File: config.mk
export PLATFORM = ihp-sg13g2
export DESIGN_NAME = input_state_flat
export DESIGN_NICKNAME = d
export VERILOG_FILES = /design/src/rtl/input_state_if.sv /design/src/rtl/input_state.sv /design/src/flat_wrapper.sv
export SDC_FILE = /design/constraint.sdc
export NUM_CORES = 1
export LEC_CHECK = 0
export BUFFER_PORTS_ARGS = -buffer_cell sg13g2_buf_2
export CORE_UTILIZATION = 30
export DETAILED_ROUTE_END_ITERATION = 6
export PLACE_DENSITY = 0.58
export SLEW_MARGIN = 20
export SYNTH_ARGS = -nofsm -noshare
export SYNTH_HDL_FRONTEND = slang
export SYNTH_SLANG_ARGS = --single-unit
File: constraint.sdc
create_clock -name clk -period 1.9 [get_ports clk]
set_input_delay 0.19 -clock clk [delete_from_list [all_inputs] [get_ports clk]]
set_output_delay 0.19 -clock clk [all_outputs]
set_load 0.01 [all_outputs]
File: src/rtl/input_state_if.sv
// Bus between the game controller / button pads and the player-input capture block.
interface input_state_if;
    logic        en_input;
    logic [31:0] seq_in_input;
    logic [3:0]  round_ctr;
    logic [3:0]  btn_in;
    logic        press_valid;
    logic [1:0]  press_colour;
    logic        complete_input;
    logic        fail_input;
    logic        busy_input;

    modport master (
        output en_input, seq_in_input, round_ctr, btn_in,
        input  press_valid, press_colour, complete_input, fail_input, busy_input
    );

    modport slave (
        input  en_input, seq_in_input, round_ctr, btn_in,
        output press_valid, press_colour, complete_input, fail_input, busy_input
    );
endinterface

File: src/rtl/input_state.sv
// Player-input capture: synchronises four buttons, checks each press against the
// captured colour sequence and reports done/fail as single-cycle pulses.
module input_state #(
    parameter logic [15:0] TIMEOUT_CYCLES = 16'd50000,
    parameter int unsigned TO_W           = 16
) (
    input logic          clk,
    input logic          rst_n_input,
    input_state_if.slave bus
);
    localparam logic [1:0] IDLE         = 2'd0;
    localparam logic [1:0] WAIT_PRESS   = 2'd1;
    localparam logic [1:0] WAIT_RELEASE = 2'd2;

    localparam logic [TO_W-1:0] TO_LAST = TO_W'(TIMEOUT_CYCLES - 16'd1);

    logic [3:0]      s1_q, s2_q, s3_q;
    logic [1:0]      state_q, state_d;
    logic [3:0]      pos_q, pos_d;
    logic [31:0]     seq_q, seq_d;
    logic [3:0]      last_q, last_d;
    logic [TO_W-1:0] to_cnt_q, to_cnt_d;
    logic            pv_q, pv_d;
    logic [1:0]      colour_q, colour_d;
    logic            cmp_q, cmp_d;
    logic            fail_q, fail_d;

    logic [3:0] rise;
    logic       press_evt;
    logic       legal;
    logic [1:0] press_c;
    logic [1:0] exp_c;

    function automatic logic [1:0] onehot_to_colour(input logic [3:0] oh);
        case (oh)
            4'b0010: onehot_to_colour = 2'd1;
            4'b0100: onehot_to_colour = 2'd2;
            4'b1000: onehot_to_colour = 2'd3;
            default: onehot_to_colour = 2'd0;
        endcase
    endfunction

    // A press is legal only when one button rose and no other button is held.
    assign rise      = s2_q & ~s3_q;
    assign press_evt = (rise != 4'd0);
    assign legal     = press_evt && ((rise & (rise - 4'd1)) == 4'd0) && (s2_q == rise);
    assign press_c   = onehot_to_colour(rise);
    assign exp_c     = seq_q[{pos_q, 1'b0} +: 2];

    always_comb begin
        state_d  = state_q;
        pos_d    = pos_q;
        seq_d    = seq_q;
        last_d   = last_q;
        to_cnt_d = to_cnt_q;
        pv_d     = 1'b0;
        colour_d = colour_q;
        cmp_d    = 1'b0;
        fail_d   = 1'b0;
        case (state_q)
            IDLE: begin
                if (bus.en_input) begin
                    seq_d    = bus.seq_in_input;
                    last_d   = bus.round_ctr;
                    pos_d    = 4'd0;
                    to_cnt_d = '0;
                    state_d  = WAIT_PRESS;
                end
            end
            WAIT_PRESS: begin
                if (press_evt) begin
                    if (legal) begin
                        pv_d     = 1'b1;
                        colour_d = press_c;
                        if (press_c != exp_c) begin
                            fail_d  = 1'b1;
                            state_d = IDLE;
                        end else if (pos_q == last_q) begin
                            cmp_d   = 1'b1;
                            state_d = IDLE;
                        end else begin
                            pos_d   = pos_q + 4'd1;
                            state_d = WAIT_RELEASE;
                        end
                    end else begin
                        fail_d  = 1'b1;
                        state_d = IDLE;
                    end
                end else if (to_cnt_q == TO_LAST) begin
                    fail_d  = 1'b1;
                    state_d = IDLE;
                end else begin
                    to_cnt_d = to_cnt_q + TO_W'(1);
                end
            end
            WAIT_RELEASE: begin
                if (s2_q == 4'd0) begin
                    to_cnt_d = '0;
                    state_d  = WAIT_PRESS;
                end
            end
            default: state_d = IDLE;
        endcase
    end

    always_ff @(posedge clk or negedge rst_n_input) begin
        if (!rst_n_input) begin
            s1_q     <= 4'd0;
            s2_q     <= 4'd0;
            s3_q     <= 4'd0;
            state_q  <= IDLE;
            pos_q    <= 4'd0;
            seq_q    <= 32'd0;
            last_q   <= 4'd0;
            to_cnt_q <= '0;
            pv_q     <= 1'b0;
            colour_q <= 2'd0;
            cmp_q    <= 1'b0;
            fail_q   <= 1'b0;
        end else begin
            s1_q     <= bus.btn_in;
            s2_q     <= s1_q;
            s3_q     <= s2_q;
            state_q  <= state_d;
            pos_q    <= pos_d;
            seq_q    <= seq_d;
            last_q   <= last_d;
            to_cnt_q <= to_cnt_d;
            pv_q     <= pv_d;
            colour_q <= colour_d;
            cmp_q    <= cmp_d;
            fail_q   <= fail_d;
        end
    end

    assign bus.press_valid    = pv_q;
    assign bus.press_colour   = colour_q;
    assign bus.complete_input = cmp_q;
    assign bus.fail_input     = fail_q;
    assign bus.busy_input     = (state_q != IDLE);
endmodule
File: src/flat_wrapper.sv
// flat-port wrapper written by rule: the top's interface ports become plain ports
module input_state_flat 
#(
    parameter logic [15:0] TIMEOUT_CYCLES = 16'd50000,
    parameter int unsigned TO_W           = 16
)
  (clk, rst_n_input, bus_en_input, bus_seq_in_input, bus_round_ctr, bus_btn_in, bus_press_valid, bus_press_colour, bus_complete_input, bus_fail_input, bus_busy_input);
  input_state_if bus_i ();
  input logic clk;
  input logic rst_n_input;
  input wire logic [$bits(bus_i.en_input)-1:0] bus_en_input;
  input wire logic [$bits(bus_i.seq_in_input)-1:0] bus_seq_in_input;
  input wire logic [$bits(bus_i.round_ctr)-1:0] bus_round_ctr;
  input wire logic [$bits(bus_i.btn_in)-1:0] bus_btn_in;
  output wire logic [$bits(bus_i.press_valid)-1:0] bus_press_valid;
  output wire logic [$bits(bus_i.press_colour)-1:0] bus_press_colour;
  output wire logic [$bits(bus_i.complete_input)-1:0] bus_complete_input;
  output wire logic [$bits(bus_i.fail_input)-1:0] bus_fail_input;
  output wire logic [$bits(bus_i.busy_input)-1:0] bus_busy_input;
  assign bus_i.en_input = bus_en_input;
  assign bus_i.seq_in_input = bus_seq_in_input;
  assign bus_i.round_ctr = bus_round_ctr;
  assign bus_i.btn_in = bus_btn_in;
  assign bus_press_valid = bus_i.press_valid;
  assign bus_press_colour = bus_i.press_colour;
  assign bus_complete_input = bus_i.complete_input;
  assign bus_fail_input = bus_i.fail_input;
  assign bus_busy_input = bus_i.busy_input;
  input_state #(.TIMEOUT_CYCLES(TIMEOUT_CYCLES), .TO_W(TO_W)) u_core (.clk(clk), .rst_n_input(rst_n_input), .bus(bus_i));
endmodule
==> results of run 1 <==
-- per-stage QoR --
stage               hold WS (ps)  instance area [um2]  utilization, %
detailed placement           185                 6960            33.3
floorplan                    184                 6400               -
global placement             188                 6960            33.3
CTS                         71.5                 7800            37.3
finish                      88.5                 7800            37.3
global route                67.4                 7800            37.3
-- flip-flops by register name (all words and copies together), names as in the netlist --
register and count:
u_core.seq_q 32, u_core.to_cnt_q 16, u_core.last_q 4, u_core.pos_q 4, u_core.s1_q 4, u_core.s2_q 4, u_core.s3_q 4, u_core.bus.press_colour 2
u_core.state_q 2, u_core.bus.complete_input 1, u_core.bus.fail_input 1, u_core.bus.press_valid 1
-- power by group through the flow --
stage	Clock [mW]	Sequential [mW]	Combinational [mW]
after floorplan	0	2.72	0.517
after global placement	0	2.78	0.689
after detailed placement	0	2.78	0.697
after CTS	1.81	2.76	0.705
after global routing	1.87	2.79	0.772
final	1.78	2.75	0.700
-- worst paths after layout --
kind,from,end
setup / recovery,u_core.pos_q[2]$_DFFE_PN0P_,u_core.pos_q[2]$_DFFE_PN0P_
hold / removal,bus_seq_in_input[11],u_core.seq_q[11]$_DFFE_PN0P_
setup reg to reg,u_core.pos_q[2]$_DFFE_PN0P_,u_core.pos_q[2]$_DFFE_PN0P_
hold reg to reg,u_core.s1_q[0]$_DFF_PN0_,u_core.s2_q[0]$_DFF_PN0_
max in group asynchronous,rst_n_input,u_core.s1_q[0]$_DFF_PN0_
min in group asynchronous,rst_n_input,u_core.seq_q[18]$_DFFE_PN0P_
-- layout make-up --
cell class,count,share of cell area (%)
inverters,16,1.14
clock buffers,17,9.61
multi-input cells,187,32.2
repair buffers,85,9.59
clock inverters,5,0.349
flip-flops and latches,75,47.1
-- worst register-to-register path: stages, from the launching register on --
cell      delay, ps
dfrbpq_1        250
buf_2           220
mux4_1          270
mux2_1          120
mux2_1          120
xnor2_1         220
nand4_1         200
mux2_1          170
-- layer usage --
metal   vias to the layer above  share of wire, %  GRT usage, %  routed length (um)
Metal5                        -                 0             0                   0
Metal3                       13                47          8.08                5190
Metal2                     1116                52          11.2                5700
Metal4                        0              0.49             0                  54
Metal1                     1312                 -             -                   -
-- logic make-up after synthesis --
kind of cell	count (synthesis)	share of synthesized area (%)
xor gates and xnor gates	8	1.81
AOI/OAI and AO/OA	44	6.88
muxes	55	18.4
DFF	75	57.4
and+or+nand+nor	80	12.1
buffers and inverters	30	3.40
-- timing repair --
| item | 4_1_cts | 5_1_grt |
|---|---|---|
| resized for setup | 0 | 0 |
| setup buffers | 0 | 0 |
| endpoints found under the hold margin | 4 | 0 |
| hold buffers | 4 | 0 |
-- cells in the mapped netlist, types with 3 or more instances --
cell type / instances / area, um2
inv_1: 15 / 81.6
nand4_1: 14 / 152
xnor2_1: 7 / 102
and2_1: 8 / 72.6
nand3b_1: 5 / 63.5
nor2_1: 5 / 36.3
a21o_1: 5 / 63.5
nor3_1: 7 / 63.5
nor4_1: 5 / 54.4
a22oi_1: 10 / 108
nand2_1: 14 / 102
nand3_1: 5 / 45.4
mux2_1: 46 / 835
buf_1: 10 / 72.6
nand2b_1: 3 / 27.2
nor2b_1: 6 / 54.4
o21ai_1: 20 / 181
a21oi_1: 8 / 72.6
dfrbpq_1: 75 / 3670
mux4_1: 9 / 343
==> run metrics, run 1 <==
status=finished, violations left; violated checks=fanout limit; Highest Clock Rate=591 MHz; clock buffer depth=2; vias in the first global route=2708; post-route ant nets=0; Avg WL per Cell=28.4 um; FF-to-FF path depth=7; Sw Ratio=18.5%; total power draw=5.24 mW; Seq pwr share=52.5%; largest net degree at the start of global routing=17; share of cells above drive strength 1=19.0%; P_sw=0.969 mW; CP top delay family=multiplexers; Max Cap Viol=0; worst setup path class=reg2reg; DP Cell Count=359; Remaining Overflow, GRT=0; minimum clock period=1690 ps; I/O Pins=49; final-report hold violation count=0; Sink Count=75; setup ws final=209 ps; total track usage=4.74%; area of the multi-input gates=2510 um2; Leak=869 nW; Fin Clk Skew=3.51 ps; cell count after synthesis=292; FP Rows=38; Startpoint Class=flip-flop; nets=425; Logic pwr share=13.4%; filler instances=1301; peak supply drop=0.00810 V; worst hold path cell count=2; commonest non-fill, non-tap cell in the layout=dfrbpq_1; Setup WS pre-CTS=219 ps; # diodes=0; gpl congestion=0.510; TritonCTS clock tree=built; Avg Inst Size Synth=21.9 um2; vias per std cell=6.34; DIE WIDTH=181 um; depth of the CTS H-tree=4; Reg area=3670 um2; DR iter-0 viols=126; Initial Utilization=30.6%; crit path cell chain=buf_2, mux4_1, mux2_1, mux2_1, xnor2_1, nand4_1, mux2_1; RSZ-0062 raised after global routing=false; Slew Limit Headroom=86.5%; synth warn=1; Detail Placement HPWL=8390 um; CP max-delay cell=mux4_1; initial antenna violation count=0; mapped cell area=6400 um2; FF-to-FF setup slack=210 ps; Clk Latency, worst-skew pair=290 ps; PortBufs=48; Hold Path Class=in2reg; number of synthesized register bits=75; non-filler instance count after layout=385; Sum Neg Setup Slack=0 ps; most frequent cells in the layout=dfrbpq_1, buf_2, mux2_1; routed via count=2441; max-fanout violation count=1; post-synth cell types=33; Synthesized Nets=335; worst path required time=2070 ps; measured slew at the worst slew-check pin=340 ps; Clock power frac=34.1%; Int Pwr=4.27 mW; Largest stage delay, worst path=270 ps; Worst path depth=7; core area=20900 um2; Critical Path AT=1860 ps; Worst Path Buf+Inv=1; Worst-path clk slew=30 ps; Worst setup EP type=flip-flop; global-route wire length before repair=17500 um; drt pass-1 iters=4; sequential-to-total area share from yosys stat=57.4%; final slew viol count=0; CTS buffer count=17; area delta synth->final=21.8%; Residual DRC=0; die area=32800 um2; n_taps=0; Post-Route WL=10900 um; Die H=181 um; period utilisation layout=89.0%; final setup fails=0; most frequent CP cell=mux2_1; root buffer cell=buf_8; Cell Pwr Density=671 nW/um2; Crit Path Max Fanout=8; Top FF cell, synth=dfrbpq_1
No activity file was read; power rests on OpenSTA's default activity.
==> run 2, diff against run 1 <==
Settings changed: ABC_AREA set to 1, PLACE_DENSITY 0.58 to 0.57.
==> run 2 against run 1 <==
Against the previous run: clock skew barely moved; the flow still finishes with violations (fanout limit); maximum frequency grew 1.2%; clock-buffer cell count did not move.
==> run metrics, run 2 <==
status=finished, violations left; violated checks=fanout limit; Setup WS pre-CTS=254 ps; crit path cell chain=buf_1, buf_1, a21oi_1, o21ai_1, nand3_1, nand2b_1, a21oi_1, nor2_2, nand4_1, nand2_2, nand2_1, nand2_1; Reg area=3670 um2; Residual DRC=0; post-route ant nets=0; max-fanout violation count=1; largest registers=u_core.seq_q (32), u_core.to_cnt_q (16); clock buffer depth=2; RSZ-0062 raised after global routing=false; Critical Path AT=1840 ps; Worst Path Buf+Inv=2; n_taps=0; CTS buffer count=17; Crit Path Max Fanout=8; most frequent cells in the layout=dfrbpq_1, buf_2, inv_1; Worst-path clk slew=30 ps; Startpoint Class=flip-flop; Synth top cells by count=dfrbpq_1, nand2_1, inv_1, a21oi_1, nor2_1; Highest Clock Rate=599 MHz; HP Start=bus_seq_in_input[0]; Hold Path Class=in2reg; Synthesized Nets=410; total power draw=5.94 mW; Remaining Overflow, GRT=0; worst setup path class=reg2reg; RR Startpoint=u_core.pos_q[2]$_DFFE_PN0P_; CP Launch Point=u_core.pos_q[2]$_DFFE_PN0P_; Avg Inst Size Synth=17.6 um2; sequential-to-total area share from yosys stat=56.9%; Largest stage delay, worst path=300 ps; share of cells above drive strength 1=19.3%; Worst setup EP type=flip-flop; CP top delay family=simple AND/OR/NAND/NOR gates; cell count after synthesis=367; Sum Neg Setup Slack=0 ps; DR WL Metal4=222 um; dominant cell type by area after synthesis=dfrbpq_1; filler instances=1326; WL Metal2=6030 um; Max Cap Viol=0; Cell Pwr Density=760 nW/um2; Leak=873 nW; die area=33000 um2; Int Pwr=4.58 mW; largest register by flop count=u_core.seq_q; Post-Route WL=11500 um; Avg WL per Cell=24.9 um; total track usage=4.98%; Fin Clk Skew=3.81 ps; top cell type's share of synthesized area=56.9%; Detail Placement HPWL=8980 um; final setup fails=0; initial antenna violation count=0; Seq pwr share=50.5%; post-synth cell types=28; TritonCTS clock tree=built; final-report hold violation count=0; Die H=182 um; Metal3 Wirelength=5220 um; Clk Latency, worst-skew pair=290 ps; Logic pwr share=19.3%; worst path required time=2070 ps; Sink Count=75; area of the multi-input gates=2350 um2; CP max-delay cell=nand4_1; largest net degree at the start of global routing=17; area delta synth->final=20.8%; nets=500; peak supply drop=0.00522 V; mapped cell area=6460 um2; period utilisation layout=87.9%; synth warn=1; # diodes=0; Initial Utilization=30.7%; DR iter-0 viols=119; depth of the CTS H-tree=4; vias in the first global route=2976; Slew Limit Headroom=86.0%; PortBufs=48; Core Util, Final=37.1%; final slew viol count=0; gpl congestion=0.488; root buffer cell=buf_8; vias per std cell=5.85; measured slew at the worst slew-check pin=352 ps; routed via count=2692; DIE WIDTH=182 um; commonest non-fill, non-tap cell in the layout=dfrbpq_1; Sw Ratio=22.9%; P_sw=1.36 mW; post-cts resize count=0; setup ws final=230 ps; Clock power frac=30.2%; global-route wire length before repair=18500 um; FP Rows=38; number of synthesized register bits=75; minimum clock period=1670 ps; I/O Pins=49; Top FF cell, synth=dfrbpq_1; core area=21000 um2; top post-synthesis cells by area=dfrbpq_1, mux2_1, a21oi_1; drt pass-1 iters=4; max reg flops=32; most common cell in the netlist=dfrbpq_1
## run 2: cell types whose count changed after synthesis, moves of 8 or more
cell / delta
a21oi_1: +29
nand2_1: +29
nor2_1: +27
inv_1: +26
mux2_1: -18
nand3_1: +18
a22oi_1: -9
mux4_1: -9
and2_1: -8
## run 2: power by group through the flow
| stage | registers (mW) | logic (mW) | clock network, mW |
|---|---|---|---|
| 2_1_floorplan | 2.93 | 0.918 | 0 |
| 3_3_place_gp | 3.02 | 1.12 | 0 |
| 3_5_place_dp | 3.02 | 1.14 | 0 |
| 4_1_cts | 3.01 | 1.15 | 1.82 |
| 5_1_grt | 3.05 | 1.30 | 1.89 |
| 6_report | 3.00 | 1.14 | 1.80 |
## run 2: final cells by class
type / count / share of cell area (%)
sequential: 75 / 47.0
multi-input combinational: 233 / 30.1
clock buffer: 17 / 9.60
timing repair buffer: 83 / 9.39
inverter: 47 / 3.51
clock inverter: 5 / 0.349
## run 2: final timing paths
check / endpoint / slack [ps] / cells after the start
max: u_core.pos_q[1]$_DFFE_PN0P_ / 230 / 12
min: u_core.seq_q[0]$_DFFE_PN0P_ / 80 / 3
max reg2reg: u_core.pos_q[1]$_DFFE_PN0P_ / 230 / 12
min reg2reg: u_core.s2_q[3]$_DFF_PN0_ / 190 / 0
max in group asynchronous: u_core.last_q[1]$_DFFE_PN0P_ / 1220 / 4
min in group asynchronous: u_core.seq_q[17]$_DFFE_PN0P_ / 130 / 1
## run 2: cell families after synthesis
kind of cell / after synthesis / synth area share (%)
XOR/XNOR: 5 / 1.12
flip-flops: 75 / 56.9
buffers and inverters: 59 / 6.77
AO/OA/AOI/OAI: 61 / 8.67
AND/OR/NAND/NOR: 139 / 18.7
multiplexers: 28 / 7.86
## run 2: routing by layer
metal / global-route usage [%] / share of wire, % / vias up
Metal5: 0 / 0 / -
Metal4: 0 / 1.9 / 0
Metal3: 8.11 / 45 / 42
Metal2: 12.3 / 53 / 1193
Metal1: - / - / 1457
## run 2: worst register-to-register path: cells and delay by family (launching register included)
kind / cells / stage delay (ps)
compound gates: 3 / 230
flops: 1 / 240
buf+inv: 2 / 320
simple gates: 7 / 760
## run 2: what timing repair did
action	in CTS	in global routing
setup buffers	0	0
endpoints found under the hold margin	4	0
hold buffers	4	0
## run 2: stage by stage
stage	hold slack [ps]	instance area [um2]	instances
global route	58.7	7810	460
detailed placement	184	6970	434
floorplan	184	6460	367
global placement	184	6970	434
finish	80.8	7810	460
CTS	70.0	7810	460
==> run 3, diff against run 2 <==
Clock period 1.9 ns to 2.1 ns, I/O delays scaled along.
==> run 3 against run 2 <==
Against the previous run: the flow still finishes with violations (fanout limit); sequential share of layout area up 0.16 points; register-to-register slack better by 90 ps; critical path depth up 1; clock skew up 3.9 ps; clock power down 11%; non-clock buffer count down 3; core utilization down 0.13 points; hold slack better by 19 ps; sequential power down 9.7%; final cell count down 0.65%; final area down 0.35%; critical path type unchanged.
==> run metrics, run 3 (same netlist as run 2, synthesis figures left out) <==
peak supply drop=0.00944 V; Die H=182 um; DIE WIDTH=182 um; minimum clock period=1780 ps; share of cells above drive strength 1=19.5%; max reg flops=32; WHS Endpoint=u_core.seq_q[0]$_DFFE_PN0P_; Detail Placement HPWL=8930 um; Sum Neg Setup Slack=0 ps; root buffer cell=buf_8; non-filler instance count after layout=457; gpl congestion=0.484; Residual DRC=0; Avg WL per Cell=24.8 um; worst hold path cell count=3; worst path required time=2270 ps; global-route wire length before repair=18300 um; Highest Clock Rate=563 MHz; clock buffer depth=2; RR Startpoint=u_core.pos_q[2]$_DFFE_PN0P_; total track usage=4.92%; CTS buffer count=17; max-fanout violation count=1; largest register by flop count=u_core.seq_q; Largest stage delay, worst path=330 ps; RSZ-0062 raised after global routing=false; most frequent CP cell=nand2_1; post-route ant nets=0; crit path cell chain=buf_1, buf_1, nand2_1, nand3_1, nand2_1, nor3_2, nand2_1, nand2_1, xor2_1, nand4_1, nand2_2, nand2_1, nand2_1; core area=21000 um2; DP Cell Count=431; Remaining Overflow, GRT=0; violated checks=fanout limit; FP Rows=38; Sink Count=75; Setup Buffers After CTS=0; final setup fails=0; CP max-delay cell=nand4_1; TritonCTS clock tree=built; Initial Utilization=30.7%; Startpoint Class=flip-flop; worst setup path class=reg2reg; Crit Path Max Fanout=7; Critical Path AT=1950 ps; status=finished, violations left; FF-to-FF setup slack=320 ps; PortBufs=48; routed via count=2716; r2r endpoint=u_core.pos_q[3]$_DFFE_PN0P_; FF-to-FF path depth=13; post-cts resize count=0; Leak=878 nW; HP Start=bus_seq_in_input[0]; Clk Latency, worst-skew pair=290 ps; Max Cap Viol=0; n_taps=0; commonest non-fill, non-tap cell in the layout=dfrbpq_1; Post-Route WL=11400 um; area delta synth->final=20.4%; vias in the first global route=2911; vias per std cell=5.94; initial antenna violation count=0; Slew Limit Headroom=86.6%; most frequent cells in the layout=dfrbpq_1, buf_2, inv_1; Worst setup EP type=flip-flop; measured slew at the worst slew-check pin=335 ps; Hold Path Class=in2reg; I/O Pins=49; largest net degree at the start of global routing=17; period utilisation layout=84.6%; final slew viol count=0; drt pass-1 iters=4; die area=33000 um2; # diodes=0; Cell Pwr Density=686 nW/um2; final-report hold violation count=0; nets=497; Fin Clk Skew=7.68 ps; Worst-path clk slew=30 ps; depth of the CTS H-tree=4; DR iter-0 viols=122; largest registers=u_core.seq_q (32), u_core.to_cnt_q (16)
[run 3: worst max-delay path by stage]
| stage | startpoint | end | slack, ps | cells past startpoint |
|---|---|---|---|---|
| final | u_core.pos_q[2]$_DFFE_PN0P_ | u_core.pos_q[3]$_DFFE_PN0P_ | 320 | 13 |
| after global routing | u_core.pos_q[2]$_DFFE_PN0P_ | u_core.pos_q[2]$_DFFE_PN0P_ | 130 | 13 |
| after CTS | u_core.pos_q[2]$_DFFE_PN0P_ | u_core.pos_q[3]$_DFFE_PN0P_ | 340 | 13 |
| after detailed placement | u_core.pos_q[2]$_DFFE_PN0P_ | u_core.pos_q[3]$_DFFE_PN0P_ | 330 | 13 |
| after global placement | u_core.pos_q[2]$_DFFE_PN0P_ | u_core.pos_q[1]$_DFFE_PN0P_ | 490 | 13 |
| after floorplan | u_core.to_cnt_q[0]$_DFFE_PN0P_ | u_core.to_cnt_q[15]$_DFFE_PN0P_ | 830 | 9 |
[run 3: repair_timing]
| action | CTS | global route |
|---|---|---|
| hold buffers | 4 | 0 |
| hold endpoints to repair | 4 | 0 |
| endpoints found under the setup margin | 0 | 0 |
[run 3: metal layers]
layer	vias to the layer above	global-route usage (%)	routed length, um
Metal1	1448	-	-
Metal2	1220	11.9	5840
Metal3	45	8.15	5350
Metal4	3	0	155
Metal5	-	0	5
[run 3: area by class of cell]
| type | count | area (um2) |
|---|---|---|
| fill | 1319 | 13200 |
| clock buffer | 17 | 749 |
| inverter | 47 | 274 |
| clock inverter | 5 | 27.2 |
| timing repair buffer | 80 | 706 |
| sequential | 75 | 3670 |
| multi-input combinational | 233 | 2350 |
[run 3: per-stage QoR]
step	instance area [um2]	setup WS, ps	total power [mW]	hold slack [ps]	utilization (%)
floorplan	6460	835	3.48	184	-
global placement	6940	489	3.74	184	33.0
detailed placement	6940	332	3.75	184	33.0
CTS	7780	337	5.38	87.8	37.0
global route	7780	130	5.60	87.7	37.0
finish	7780	324	5.34	100	37.0
[run 3: critical path, delay by kind of cell, from the launching register on]
kind	cells	cell delay (ps)
AND/OR/NAND/NOR	10	920
buffers and inverters	2	320
flip-flops	1	280
XOR/XNOR	1	120
[run 3: report_power, final]
part	switching [mW]	internal, mW
logic	0.553	0.465
clock network	0.462	1.14
registers	0.185	2.53
